## config.mk

```make
export PLATFORM = asap7
export DESIGN_NAME = mul_div_arbiter_flat
export DESIGN_NICKNAME = d
export VERILOG_FILES = /design/src/rtl/mul_div_arbiter_if.sv /design/src/rtl/mul_div_arbiter.sv /design/src/flat_wrapper.sv
export SDC_FILE = /design/constraint.sdc
export NUM_CORES = 1
export LEC_CHECK = 0
export ABC_AREA = 0
export CAP_MARGIN = 10
export CORE_MARGIN = 1.2
export CORE_UTILIZATION = 63
export CORNER = WC
export DETAILED_ROUTE_END_ITERATION = 7
export DONT_BUFFER_PORTS = 1
export GPL_TIMING_DRIVEN = 0
export HOLD_SLACK_MARGIN = 2.0
export PLACE_DENSITY = 0.86
export SLEW_MARGIN = 20
export SYNTH_ARGS = -nofsm -noshare
export SYNTH_HDL_FRONTEND = slang
export SYNTH_SLANG_ARGS = --single-unit
```

## constraint.sdc

```tcl
# times in ps, capacitances in fF
create_clock -name i_clk -period 770 [get_ports i_clk]
set_input_delay 231 -clock i_clk [delete_from_list [all_inputs] [get_ports i_clk]]
set_output_delay 231 -clock i_clk [all_outputs]
set_load 5 [all_outputs]
```

## src/rtl/mul_div_arbiter_if.sv

```systemverilog
// Handshake bundle between two clients, the round-robin arbiter and the shared
// multiply/divide unit.
interface mul_div_arbiter_if #(
  parameter int unsigned LAT = 3
) ();
  localparam int unsigned CntW = $clog2(LAT + 1);

  logic [1:0]      req_valid;
  logic [1:0]      req_ready;
  logic [31:0]     req_a0;
  logic [31:0]     req_b0;
  logic [31:0]     req_a1;
  logic [31:0]     req_b1;
  logic [1:0]      req_sel;
  logic [31:0]     mdu_a;
  logic [31:0]     mdu_b;
  logic            mdu_sel;
  logic            mdu_en;
  logic [31:0]     mdu_r;
  logic [4:0]      mdu_flags;
  logic [1:0]      rsp_valid;
  logic [1:0]      rsp_ready;
  logic [31:0]     rsp_r;
  logic [4:0]      rsp_flags;
  logic [CntW-1:0] inflight;

  modport master (
    output req_valid, req_a0, req_b0, req_a1, req_b1, req_sel, rsp_ready, mdu_r, mdu_flags,
    input  req_ready, mdu_a, mdu_b, mdu_sel, mdu_en, rsp_valid, rsp_r, rsp_flags, inflight
  );

  modport slave (
    input  req_valid, req_a0, req_b0, req_a1, req_b1, req_sel, rsp_ready, mdu_r, mdu_flags,
    output req_ready, mdu_a, mdu_b, mdu_sel, mdu_en, rsp_valid, rsp_r, rsp_flags, inflight
  );
endinterface

```

## src/rtl/mul_div_arbiter.sv

```systemverilog
// Round-robin scheduler sharing one LAT-deep multiply/divide pipeline between two
// clients; a tag shift register routes each result back to its owner.
module mul_div_arbiter #(
  parameter int unsigned LAT = 3
) (
  input logic              i_clk,
  input logic              i_arst,
  mul_div_arbiter_if.slave bus
);
  localparam int unsigned CntW = $clog2(LAT + 1);

  logic [LAT-1:0]  r_vld;
  logic [LAT-1:0]  r_tag;
  logic            r_last_grant;
  logic [CntW-1:0] r_inflight;
  logic [31:0]     r_a;
  logic [31:0]     r_b;
  logic            r_sel;

  logic            w_tail_vld;
  logic            w_tail_tag;
  logic            w_en;
  logic            w_grant;
  logic            w_issue;
  logic            w_rsp_hs;
  logic [31:0]     w_a;
  logic [31:0]     w_b;
  logic            w_sel;

  always_comb begin
    w_tail_vld = r_vld[LAT-1];
    w_tail_tag = r_tag[LAT-1];
    // Freeze the whole unit while the oldest result's owner is not ready.
    w_en       = !(w_tail_vld && !bus.rsp_ready[w_tail_tag]);
    w_rsp_hs   = w_tail_vld && w_en;
    if (&bus.req_valid) begin
      w_grant = !r_last_grant;
    end else begin
      w_grant = bus.req_valid[1];
    end
    w_issue = w_en && bus.req_valid[w_grant];
    w_a     = w_grant ? bus.req_a1 : bus.req_a0;
    w_b     = w_grant ? bus.req_b1 : bus.req_b0;
    w_sel   = bus.req_sel[w_grant];
  end

  always_comb begin
    bus.req_ready = 2'b00;
    if (w_issue) begin
      bus.req_ready[w_grant] = 1'b1;
    end
    bus.mdu_a     = w_issue ? w_a : r_a;
    bus.mdu_b     = w_issue ? w_b : r_b;
    bus.mdu_sel   = w_issue ? w_sel : r_sel;
    bus.mdu_en    = w_en;
    bus.rsp_valid = {w_tail_vld && w_tail_tag, w_tail_vld && !w_tail_tag};
    bus.rsp_r     = bus.mdu_r;
    bus.rsp_flags = bus.mdu_flags;
    bus.inflight  = r_inflight;
  end

  // Bubbles shift in as invalid slots so the tracker stays aligned with the unit.
  always_ff @(posedge i_clk or negedge i_arst) begin
    if (!i_arst) begin
      r_vld <= '0;
      r_tag <= '0;
    end else if (w_en) begin
      r_vld <= (r_vld << 1) | LAT'(w_issue);
      r_tag <= (r_tag << 1) | LAT'(w_grant);
    end
  end

  always_ff @(posedge i_clk or negedge i_arst) begin
    if (!i_arst) begin
      r_last_grant <= 1'b1;
      r_a          <= '0;
      r_b          <= '0;
      r_sel        <= 1'b0;
    end else if (w_issue) begin
      r_last_grant <= w_grant;
      r_a          <= w_a;
      r_b          <= w_b;
      r_sel        <= w_sel;
    end
  end

  always_ff @(posedge i_clk or negedge i_arst) begin
    if (!i_arst) begin
      r_inflight <= '0;
    end else begin
      case ({w_issue, w_rsp_hs})
        2'b10:   r_inflight <= r_inflight + CntW'(1);
        2'b01:   r_inflight <= r_inflight - CntW'(1);
        default: r_inflight <= r_inflight;
      endcase
    end
  end
endmodule

```

## src/flat_wrapper.sv

```systemverilog
// flat-port wrapper written by rule: the top's interface ports become plain ports
module mul_div_arbiter_flat 
#(
  parameter int unsigned LAT = 3
)
  (i_clk, i_arst, bus_req_valid, bus_req_a0, bus_req_b0, bus_req_a1, bus_req_b1, bus_req_sel, bus_rsp_ready, bus_mdu_r, bus_mdu_flags, bus_req_ready, bus_mdu_a, bus_mdu_b, bus_mdu_sel, bus_mdu_en, bus_rsp_valid, bus_rsp_r, bus_rsp_flags, bus_inflight);
  mul_div_arbiter_if #(.LAT(LAT)) bus_i ();
  input logic i_clk;
  input logic i_arst;
  input wire logic [$bits(bus_i.req_valid)-1:0] bus_req_valid;
  input wire logic [$bits(bus_i.req_a0)-1:0] bus_req_a0;
  input wire logic [$bits(bus_i.req_b0)-1:0] bus_req_b0;
  input wire logic [$bits(bus_i.req_a1)-1:0] bus_req_a1;
  input wire logic [$bits(bus_i.req_b1)-1:0] bus_req_b1;
  input wire logic [$bits(bus_i.req_sel)-1:0] bus_req_sel;
  input wire logic [$bits(bus_i.rsp_ready)-1:0] bus_rsp_ready;
  input wire logic [$bits(bus_i.mdu_r)-1:0] bus_mdu_r;
  input wire logic [$bits(bus_i.mdu_flags)-1:0] bus_mdu_flags;
  output wire logic [$bits(bus_i.req_ready)-1:0] bus_req_ready;
  output wire logic [$bits(bus_i.mdu_a)-1:0] bus_mdu_a;
  output wire logic [$bits(bus_i.mdu_b)-1:0] bus_mdu_b;
  output wire logic [$bits(bus_i.mdu_sel)-1:0] bus_mdu_sel;
  output wire logic [$bits(bus_i.mdu_en)-1:0] bus_mdu_en;
  output wire logic [$bits(bus_i.rsp_valid)-1:0] bus_rsp_valid;
  output wire logic [$bits(bus_i.rsp_r)-1:0] bus_rsp_r;
  output wire logic [$bits(bus_i.rsp_flags)-1:0] bus_rsp_flags;
  output wire logic [$bits(bus_i.inflight)-1:0] bus_inflight;
  assign bus_i.req_valid = bus_req_valid;
  assign bus_i.req_a0 = bus_req_a0;
  assign bus_i.req_b0 = bus_req_b0;
  assign bus_i.req_a1 = bus_req_a1;
  assign bus_i.req_b1 = bus_req_b1;
  assign bus_i.req_sel = bus_req_sel;
  assign bus_i.rsp_ready = bus_rsp_ready;
  assign bus_i.mdu_r = bus_mdu_r;
  assign bus_i.mdu_flags = bus_mdu_flags;
  assign bus_req_ready = bus_i.req_ready;
  assign bus_mdu_a = bus_i.mdu_a;
  assign bus_mdu_b = bus_i.mdu_b;
  assign bus_mdu_sel = bus_i.mdu_sel;
  assign bus_mdu_en = bus_i.mdu_en;
  assign bus_rsp_valid = bus_i.rsp_valid;
  assign bus_rsp_r = bus_i.rsp_r;
  assign bus_rsp_flags = bus_i.rsp_flags;
  assign bus_inflight = bus_i.inflight;
  mul_div_arbiter #(.LAT(LAT)) u_core (.i_clk(i_clk), .i_arst(i_arst), .bus(bus_i));
endmodule
```

# Yosys cells after proc, flatten, opt, wreduce, memory -nomap -nowiden
# Index checks and enable logic that the tools add are counted.
[op_classes] add_sub_neg=2 order_cmp=3 n_eq_ne=2 n_mux=16 bitwise=2 n_reduce_logical=12
[op_table] op="two-way mux 32 bit" n=4
[op_table] op="two-way mux 1 bit" n=9
[op_table] op="logical AND 1 bit" n=6
[op_table] op="bitwise OR 3 x 1 -> 3 bit" n=2
[op_table] op="zero test 1 bit" n=4
[op_table] op="< comparator 1 x 2 -> 1 bit (second input constant)" n=2
[op_table] op="one-hot mux 2 bit (2 select lines)" n=1
[op_table] op="adder 2 x 1 -> 2 bit (second input constant)" n=1
[op_table] op="== test 2 x 1 -> 1 bit (second input constant)" n=1
[op_table] op="== test 2 bit (second input constant)" n=1
[op_table] op="two-way mux 2 bit" n=1
[op_table] op="AND reduction 2 bit" n=1
[op_table] op="nonzero test 2 bit" n=1
[op_table] op="subtractor 2 x 1 -> 2 bit (second input constant)" n=1
[op_table] op="demux 1 bit (select 1 bit)" n=1
[op_table] op="greater-or-equal comparator 1 bit (second input constant)" n=1
[word_totals] register_bits=74 in_bits=173 out_inout_bits=109 word_cells=44

# Depth between registers and ports, before layout
# Gate-level depths: netlist of run 1.
[depth] depth_word=8 mapped_depth=7 mapped_depth_nobuf=5

# Worst setup path before layout of run 1
# OpenSTA, ideal clock, no wires.
[synth_timing] path_type="input-to-output" start="input bus_rsp_ready[0]" end="output bus_mdu_a[23]" t_arrival_ps=524.1 required_time_ps=539.0 slack_ps=14.9 path_stages=6 n_path_buf=2 path_cell_list="AND2x2 -> AOI211x1 -> NOR2x1 -> BUFx6f -> BUFx6f -> AO221x1"
[synth_via] elab_chain_len=7
[synth_lines] item="start: declaration" line="flat_wrapper.sv:16" source="input wire logic [$bits(bus_i.rsp_ready)-1:0] bus_rsp_ready;"
[synth_lines] item="two-way mux 1 bit (not written as such) (2 in series)" line="mul_div_arbiter.sv:34" source="w_en = !(w_tail_vld && !bus.rsp_ready[w_tail_tag]);"
[synth_lines] item="zero test 1 bit" line="mul_div_arbiter.sv:34"
[synth_lines] item="logical AND 1 bit" line="mul_div_arbiter.sv:34"
[synth_lines] item="zero test 1 bit" line="mul_div_arbiter.sv:34"
[synth_lines] item="logical AND 1 bit" line="mul_div_arbiter.sv:41" source="w_issue = w_en && bus.req_valid[w_grant];"
[synth_lines] item="two-way mux 32 bit"
[synth_lines] item="end: declaration" line="flat_wrapper.sv:20" source="output wire logic [$bits(bus_i.mdu_a)-1:0] bus_mdu_a;"
# No other way between the ends. The select of a mux whose other input is x is not followed.

# Worst setup path in the final report of run 1
[layout_timing] start="input bus_rsp_ready[0]" end="output bus_mdu_a[10]"
# Same word-level chain as after synthesis.

==> impl_metrics.toml, run 1 <==
[sta]
tightest_slew_ps = 103
final-setup-viol-count = 0
finalCritPeriodShare = 0.987
clock.fmax_mhz = 1320
fin_ws_ps = 10.1
fin_skew_ps = 8.93
final-max-slew-violation-count = 0
rsz0062_at_grt = "yes"
hold_violations = 0
fin_crit_ps = 760
maxSlewHeadroom = 0.677
tns_ps = 0

[global_routing]
grt.total_usage = 0.118
grt_pass1_wl_um = 2000
grt_pass1_vias = 3754
grt_max_degree = 75
grt_overflow = 0

[final_layout]
fin_nets = 572
drive_gt1_frac = 0.408
antenna_cells = 0
flow.area_growth_from_synthesis_pct = 16.1

[worst_hold_path]
hold_path_class = "reg2reg"
holdPathStages = 1

[placement]
hpwl_um = 1120
gp_congestion = 0.580
port_buffers = 0
pre_cts_ws_ps = -18.8

[floorplanning]
die_x_um = 11.7
io_pins = 282
row_count = 33
dieArea_um2 = 136
die_h_um = 11.7
start_util = 0.660
coreArea_um2 = 81.8

[power]
leakagePower_nw = 523
ir_worst_vdd_uv = 2620
p_per_area_mw_per_mm2 = 8770

[routing]
firstDrtPassIters = 4
finalWirelength_um = 1380
vias_per_cell = 8.29
ant_nets = 0
num_vias = 3880
drtIter0Drc = 260
post_drt_wl_per_cell_um = 2.94
drc = 0

[cts]
path_clk_slew_ps = 47
clkSinkCount = 74
h-tree-depth = 3
cts_made_buffers = 9
clk_latency_ps = 94
cts-root-buf = "BUFx2"
clk_path_buf_depth = 2
cts_tree = "built"
postCtsHoldBufs = 0

[run_status]
status = "finished, final reports clean"

[logic_synthesis]
ys_top_cells_by_count = "DFFASRHQNx1, AOI21x1, AO221x1"
seq_area_frac_synth = 0.519
netlist_top_cells_area = "DFFASRHQNx1, AO221x1, AOI21x1"
avgSynthCellArea_um2 = 0.174
yosysMostFrequentCell = "DFFASRHQNx1"
syn_inst = 310
synth_area_um2 = 54.0
yosysWarnings = 1
synth.distinct_cells = 21
async_flop_share = 1.00
ys.flop_type = "DFFASRHQNx1"
yosysTopAreaCell = "DFFASRHQNx1"
synth-seq-cells = 74
yosys.area.top_type_share = 0.519

[setup_path]
path_class = "in2out"
cp.depth = 7
critPathTopFamily = "compound AO/OA/AOI/OAI gates"
slowest_stage = "AO221x2"
cp_cell_sequence = "AND2x2 -> AOI211x1 -> INVx2 -> AND3x2 -> BUFx6f -> BUFx4f -> AO221x2"
crit_arrival_ps = 529
cp-start-kind = "input pin"
endpoint_kind = "output port"
path_buf_inv = 3
reg2reg_depth = 7
crit_fanout = 10
cpPeakStageDelay_ps = 77
cp.required_ps = 539

[flow_run]
cap_viol_max_count = 0
routing by layer:
layer | GRT usage | routed length (um) | vias up
M1 | - | - | 1236
M2 | 0.227 | 370 | 1966
M3 | 0.206 | 580 | 521
M4 | 0.0753 | 258 | 157
M5 | 0.0838 | 168 | 0
M6 | 0 | 0 | 0
M7 | 0 | 0 | -
through the flow:
stage	power (mW)	hold WS [ps]	utilization	std cells	area, um2
global placement	0.466	81.7	0.723	449	59.1
CTS	0.541	75.7	0.758	466	62.0
floorplan	0.441	77.1	-	383	57.2
detailed placement	0.470	82.7	0.723	449	59.1
finish	0.550	76.1	0.767	468	62.7
global route	0.566	77.9	0.767	468	62.7
power by group:
group	internal, mW	switching (mW)	leakage [nW]
clock network	0.0296	0.0279	28.8
logic	0.105	0.205	317
registers	0.157	0.0241	177
total	0.292	0.257	523
kinds of logic (layout without fill, tap and decap cells):
kind of cell | after synthesis | count (layout) | share of synthesized area
simple gates | 16 | 16 | 0.0259
other cells | 1 | 74 | 0.000810
xor+xnor | 2 | 2 | 0.00594
compound gates | 141 | 141 | 0.338
flops | 74 | 74 | 0.519
buf+inv | 76 | 95 | 0.110
state kept, by name (all words and copies together), names as in the netlist:
register / flops
u_core.r_b: 32
u_core.r_vld: 3
u_core.r_sel: 1
u_core.r_last_grant: 1
u_core.r_tag: 3
u_core.bus.inflight: 2
u_core.r_a: 32
worst paths after layout:
kind,from,endpoint,slack (ps)
worst max-delay path,bus_rsp_ready[0],bus_mdu_a[10],10
worst min-delay path,u_core.r_vld[1],u_core.r_vld[2],76
worst max register to register,u_core.r_tag[2],u_core.r_a[8],305
worst min register to register,u_core.r_vld[1],u_core.r_vld[2],76
max in group asynchronous,i_arst,u_core.r_last_grant,616
min in group asynchronous,i_arst,u_core.r_b[14],91
cell usage in the layout (no fill, tap or decap), drive strengths merged:
cell type and n:
NOR2 4, NAND2 2, OA21 1, AND3 2
AO32 2, OR2 2, TIEHI 74, AOI21 67
BUF 86, XNOR2 2, DFFASRHQN 74, AND2 6
AO21 4, AOI211 1, INV 9, AO221 65
OAI21 1
area by class of cell:
cell class / instances / area (um2)
flip-flops and latches: 74 / 28.1
multi-input cells: 159 / 20.9
fillers: 394 / 19.1
plain buffers: 67 / 6.14
tie cells: 74 / 3.24
well taps: 66 / 1.92
clock buffers: 14 / 1.65
inverters: 9 / 0.423
repair buffers: 5 / 0.379
timing repair:
item,4_1_cts,5_1_grt
setup buffers,3,2
gates resized for setup,65,20
endpoints found under the setup margin,64,64
pin swaps,16,18
No activity file was read; power rests on OpenSTA's default activity.
==> run 2: changes to the inputs <==
CORE_ASPECT_RATIO = 1.25   (was not set)
CORE_UTILIZATION = 35   (was 63)
PLACE_DENSITY = 0.56   (was 0.86)
==> run 2 against run 1 <==
  * Die area is 62% higher
  * Combinational power down 3%
  * Final area increased by 0.58%
  * Critical path depth unchanged
  * Utilization fell by 34 points
  * Global-route usage fell by 4.2 points
  * Setup slack better by 2.7 ps
  * Critical path type unchanged
  * Critical endpoint is now bus_mdu_a[2]
==> impl_metrics.toml, run 2 (synthesized netlist as in run 1, its figures left out) <==
[floorplanning]
coreArea_um2 = 149
row_count = 50
dieArea_um2 = 220
io_pins = 282
die_x_um = 13.5
start_util = 0.363
die_h_um = 16.3

[setup_path]
timing.critical_path.from = "bus_rsp_ready[0]"
cpPeakStageDelay_ps = 80
cp.required_ps = 539
crit_fanout = 10
rr_endpoint = "u_core.r_b[6]"
cp_cell_sequence = "AND2x2 -> AOI211x1 -> INVx2 -> BUFx3 -> BUFx4f -> AOI21x1 -> AO221x1"
cp.depth = 7
path_class = "in2out"
cp-endpoint = "bus_mdu_a[2]"
slowest_stage = "AO221x1"
r2r_start = "u_core.r_tag[2]"
ff2ff_setup_slack_ps = 306
reg2reg_depth = 7
path_buf_inv = 3
cp-start-kind = "input pin"
crit_arrival_ps = 526
critPathTopFamily = "buffers and inverters"
endpoint_kind = "output port"

[power]
internal_power_uw = 283
pwr-share-clk = 0.105
p_per_area_mw_per_mm2 = 8570
leakagePower_nw = 504
seq_power_share = 0.335
switchingPower_uw = 258
ir_worst_vdd_uv = 2470
p_sw_frac = 0.477
p_comb_frac = 0.560

[placement]
hpwl_um = 1180
dp.cells = 483
gp_congestion = 0.556
port_buffers = 0

[sta]
rsz0062_at_grt = "yes"
finalCritPeriodShare = 0.983
fin_skew_ps = 6.23
fin_crit_ps = 757
tightest_slew_ps = 100
final-max-slew-violation-count = 0
whs_ps = 76.8
maxSlewHeadroom = 0.687
hold_violations = 0
final-setup-viol-count = 0
clock.fmax_mhz = 1320
tns_ps = 0

[cts]
postCtsHoldBufs = 0
cts-root-buf = "BUFx4"
cts_made_buffers = 9
clk_path_buf_depth = 2
path_clk_slew_ps = 34
cts_tree = "built"
h-tree-depth = 3
clk_latency_ps = 91
clkSinkCount = 74

[routing]
wirelength_m2_um = 447
finalWirelength_um = 1450
drc = 0
wl_m4_um = 217
drtIter0Drc = 181
num_vias = 3775
ant_nets = 0
post_drt_wl_per_cell_um = 2.90
topRoutingLayerUsed = "M5"
firstDrtPassIters = 4
vias_per_cell = 7.53
m3_length_um = 591

[final_layout]
fillers = 721
seq_area_um2 = 28.1
fin_nets = 569
antenna_cells = 0
reg.largest.list = "u_core.r_a x32, u_core.r_b x32"
final_cell_mix = "DFFASRHQNx1, TIEHIx1, AOI21x1, AO221x2, BUFx2"
drive_gt1_frac = 0.397
flow.area_growth_from_synthesis_pct = 16.8
multiInputGateArea_um2 = 20.9
fin_cells = 501

[flow_run]
cap_viol_max_count = 0

[global_routing]
grt_pass1_vias = 3769
grt_pass1_wl_um = 2070
grt.total_usage = 0.0755
grt_max_degree = 75
grt_overflow = 0

[worst_hold_path]
hold_path_class = "reg2reg"

[run_status]
status = "finished, final reports clean"
run 2: metrics by stage:
step | worst slack, ps | utilization | total power [mW] | area [um2]
3_5_place_dp | -27.3 | 0.404 | 0.472 | 60.1
3_3_place_gp | -29.5 | 0.404 | 0.471 | 60.1
4_1_cts | 2.09 | 0.416 | 0.529 | 61.9
2_1_floorplan | 14.9 | - | 0.441 | 57.2
6_report | 12.7 | 0.424 | 0.541 | 63.1
5_1_grt | -5.75 | 0.424 | 0.561 | 63.1
run 2: power groups by stage:
stage	registers, mW	logic [mW]	clock network (mW)
after global placement	0.184	0.287	0
after global routing	0.184	0.316	0.0609
after floorplan	0.182	0.258	0
after CTS	0.182	0.289	0.0582
final	0.181	0.303	0.0567
after detailed placement	0.185	0.287	0
run 2: timing repair:
action                     in CTS  in global routing
pin swaps                       2                  0
setup buffers                   1                  1
setup endpoints to repair      64                 64
resized for setup               1                 70
hold endpoints to repair        0                  0
run 2: area by class of cell:
type	instances	area share
Buffer	67	0.0920
Timing Repair Buffer	2	0.00231
Clock inverter	4	0.00485
Clock buffer	12	0.0213
Tie cell	74	0.0513
Sequential cell	74	0.445
Tap cell	100	0.0462
Multi-Input combinational cell	159	0.331
Inverter	9	0.00670
run 2: how the worst min path moves through the flow:
stage	startpoint	end	slack (ps)	cells past startpoint
2_1_floorplan	u_core.r_vld[1]	u_core.r_vld[2]	77	1
3_3_place_gp	u_core.r_vld[1]	u_core.r_vld[2]	82	1
3_5_place_dp	u_core.r_vld[1]	u_core.r_vld[2]	83	1
4_1_cts	u_core.r_vld[1]	u_core.r_vld[2]	77	1
5_1_grt	u_core.r_vld[1]	u_core.r_vld[2]	78	1
6_report	u_core.r_vld[1]	u_core.r_vld[2]	77	1
run 2: per-layer routing:
layer,vias to the layer above,GRT usage
M5,0,0.0552
M4,162,0.0448
M2,1965,0.143
M7,-,0
M3,416,0.134
M6,0,0
M1,1232,-
==> run 3: changes to the inputs <==
ABC_CLOCK_PERIOD_IN_PS = 770   (was not set)
CORE_UTILIZATION = 55   (was 35)
PLACE_DENSITY = 0.78   (was 0.56)
==> run 3 against run 2 <==
  * Combinational power barely moved
  * First-iteration DRC count up 12%
  * Sequential share of layout area up 0.24 points
  * Die area fell by 31%
  * Clock skew down 0.88 ps
  * Register-to-register slack lost 4 ps
  * Sequential power about the same
  * Total power up 1.3%
  * Utilization grew 24 points
  * Critical path depth unchanged
  * Fmax increased by 1.3%
  * Critical endpoint is now bus_mdu_b[5]
  * Largest cell class unchanged
==> impl_metrics.toml, run 3 (synthesized netlist as in run 1, its figures left out) <==
[routing]
drtIter0Drc = 203
vias_per_cell = 7.84
firstDrtPassIters = 4
finalWirelength_um = 1350
ant_nets = 0
post_drt_wl_per_cell_um = 2.82
num_vias = 3754
drc = 0

[global_routing]
grt_use_m3 = 0.178
grt.total_usage = 0.104
grt_use_m4 = 0.0774
grt_overflow = 0
grt_max_degree = 75
m2_usage = 0.192
gr-max-usage-layer = "M2"
grt_pass1_wl_um = 1970
grt_pass1_vias = 3782

[setup_path]
cp.required_ps = 539
crit_fanout = 10
cp-start-kind = "input pin"
path_class = "in2out"
crit_arrival_ps = 516
endpoint_kind = "output port"

[sta]
finalCritPeriodShare = 0.971
final-max-slew-violation-count = 0
tns_ps = 0
clock.fmax_mhz = 1340
hold_violations = 0
final-setup-viol-count = 0
rsz0062_at_grt = "no"
maxSlewHeadroom = 0.679
tightest_slew_ps = 103
fin_skew_ps = 5.36
fin_crit_ps = 747
whs_ps = 73.8

[floorplanning]
row_count = 40
die_x_um = 11.3
io_pins = 282
die_h_um = 13.5
coreArea_um2 = 95.1
dieArea_um2 = 152
start_util = 0.568

[cts]
clk_path_buf_depth = 2
cts_tree = "built"
path_clk_slew_ps = 32
clkSinkCount = 74
h-tree-depth = 3
cts-root-buf = "BUFx4"
cts_made_buffers = 9
clk_latency_ps = 90

[final_layout]
fin_nets = 568
antenna_cells = 0
reg.largest.list = "u_core.r_a x32, u_core.r_b x32"
fin_area_um2 = 62.8
drive_gt1_frac = 0.376
flow.area_growth_from_synthesis_pct = 16.2
final_cell_mix = "DFFASRHQNx1, TIEHIx1, AOI21x1, AO221x2, BUFx2"

[worst_hold_path]
hold_path_class = "reg2reg"

[run_status]
status = "finished, final reports clean"

[placement]
hpwl_um = 1100
placed_area_um2 = 59.5
port_buffers = 0
gp_congestion = 0.582

[power]
power.total_uw = 548
ir_worst_vdd_uv = 3520
p_per_area_mw_per_mm2 = 8730
leakagePower_nw = 512

[flow_run]
cap_viol_max_count = 0
run 3: area by class of cell:
cell class                      instances  area [um2]
Timing Repair Buffer                    1      0.0729
Clock buffer                           15        1.95
Tie cell                               74        3.24
Fill cell                             467        32.3
Inverter                                9       0.423
Multi-Input combinational cell        159        20.8
Buffer                                 67        5.92
Sequential cell                        74        28.1
Tap cell                               80        2.33
run 3: metrics by stage:
| stage | util | cells | setup WS (ps) |
|---|---|---|---|
| floorplan | - | 383 | 14.9 |
| CTS | 0.648 | 479 | 5.79 |
| global placement | 0.626 | 463 | -17.3 |
| global route | 0.660 | 479 | 0.0602 |
| detailed placement | 0.626 | 463 | -17.4 |
| finish | 0.660 | 479 | 22.6 |
run 3: final timing paths:
| kind | startpoint | slack (ps) | to | cells past startpoint |
|---|---|---|---|---|
| worst max-delay path | bus_rsp_ready[0] | 23 | bus_mdu_b[5] | 7 |
| worst min-delay path | u_core.r_vld[1] | 74 | u_core.r_vld[2] | 1 |
| worst max register to register | u_core.r_tag[2] | 302 | u_core.r_b[31] | 7 |
| worst min register to register | u_core.r_vld[1] | 74 | u_core.r_vld[2] | 1 |
| max in group asynchronous | i_arst | 620 | u_core.r_last_grant | 0 |
| min in group asynchronous | i_arst | 103 | u_core.r_b[13] | 0 |
run 3: report_power, final:
| group | switching (mW) | total (mW) | internal (mW) |
|---|---|---|---|
| Clock | 0.0281 | 0.0650 | 0.0369 |
| Combinational | 0.202 | 0.301 | 0.0989 |
| Sequential | 0.0241 | 0.182 | 0.158 |
| Total | 0.254 | 0.548 | 0.294 |
run 3: timing repair:
item                                    CTS  global route
setup buffers                             1             0
cloned                                    0             0
endpoints found under the setup margin   64            64
pin swaps                                 2             1
gates resized for setup                   0            68
hold buffers                              0             0
run 3: per-layer routing:
layer | wire length, um | share of wire | vias up
M7 | 0 | 0 | -
M6 | 0 | 0 | 0
M5 | 196 | 0.14 | 0
M4 | 247 | 0.18 | 175
M3 | 545 | 0.40 | 433
M2 | 363 | 0.27 | 1917
M1 | - | - | 1229
run 3: worst max-delay path, cell delays in order:
cell and delay [ps]:
AND2x2 27, AOI211x1 27, INVx2 23, BUFx3 54, BUFx6f 49, AOI21x1 22
AO221x2 78
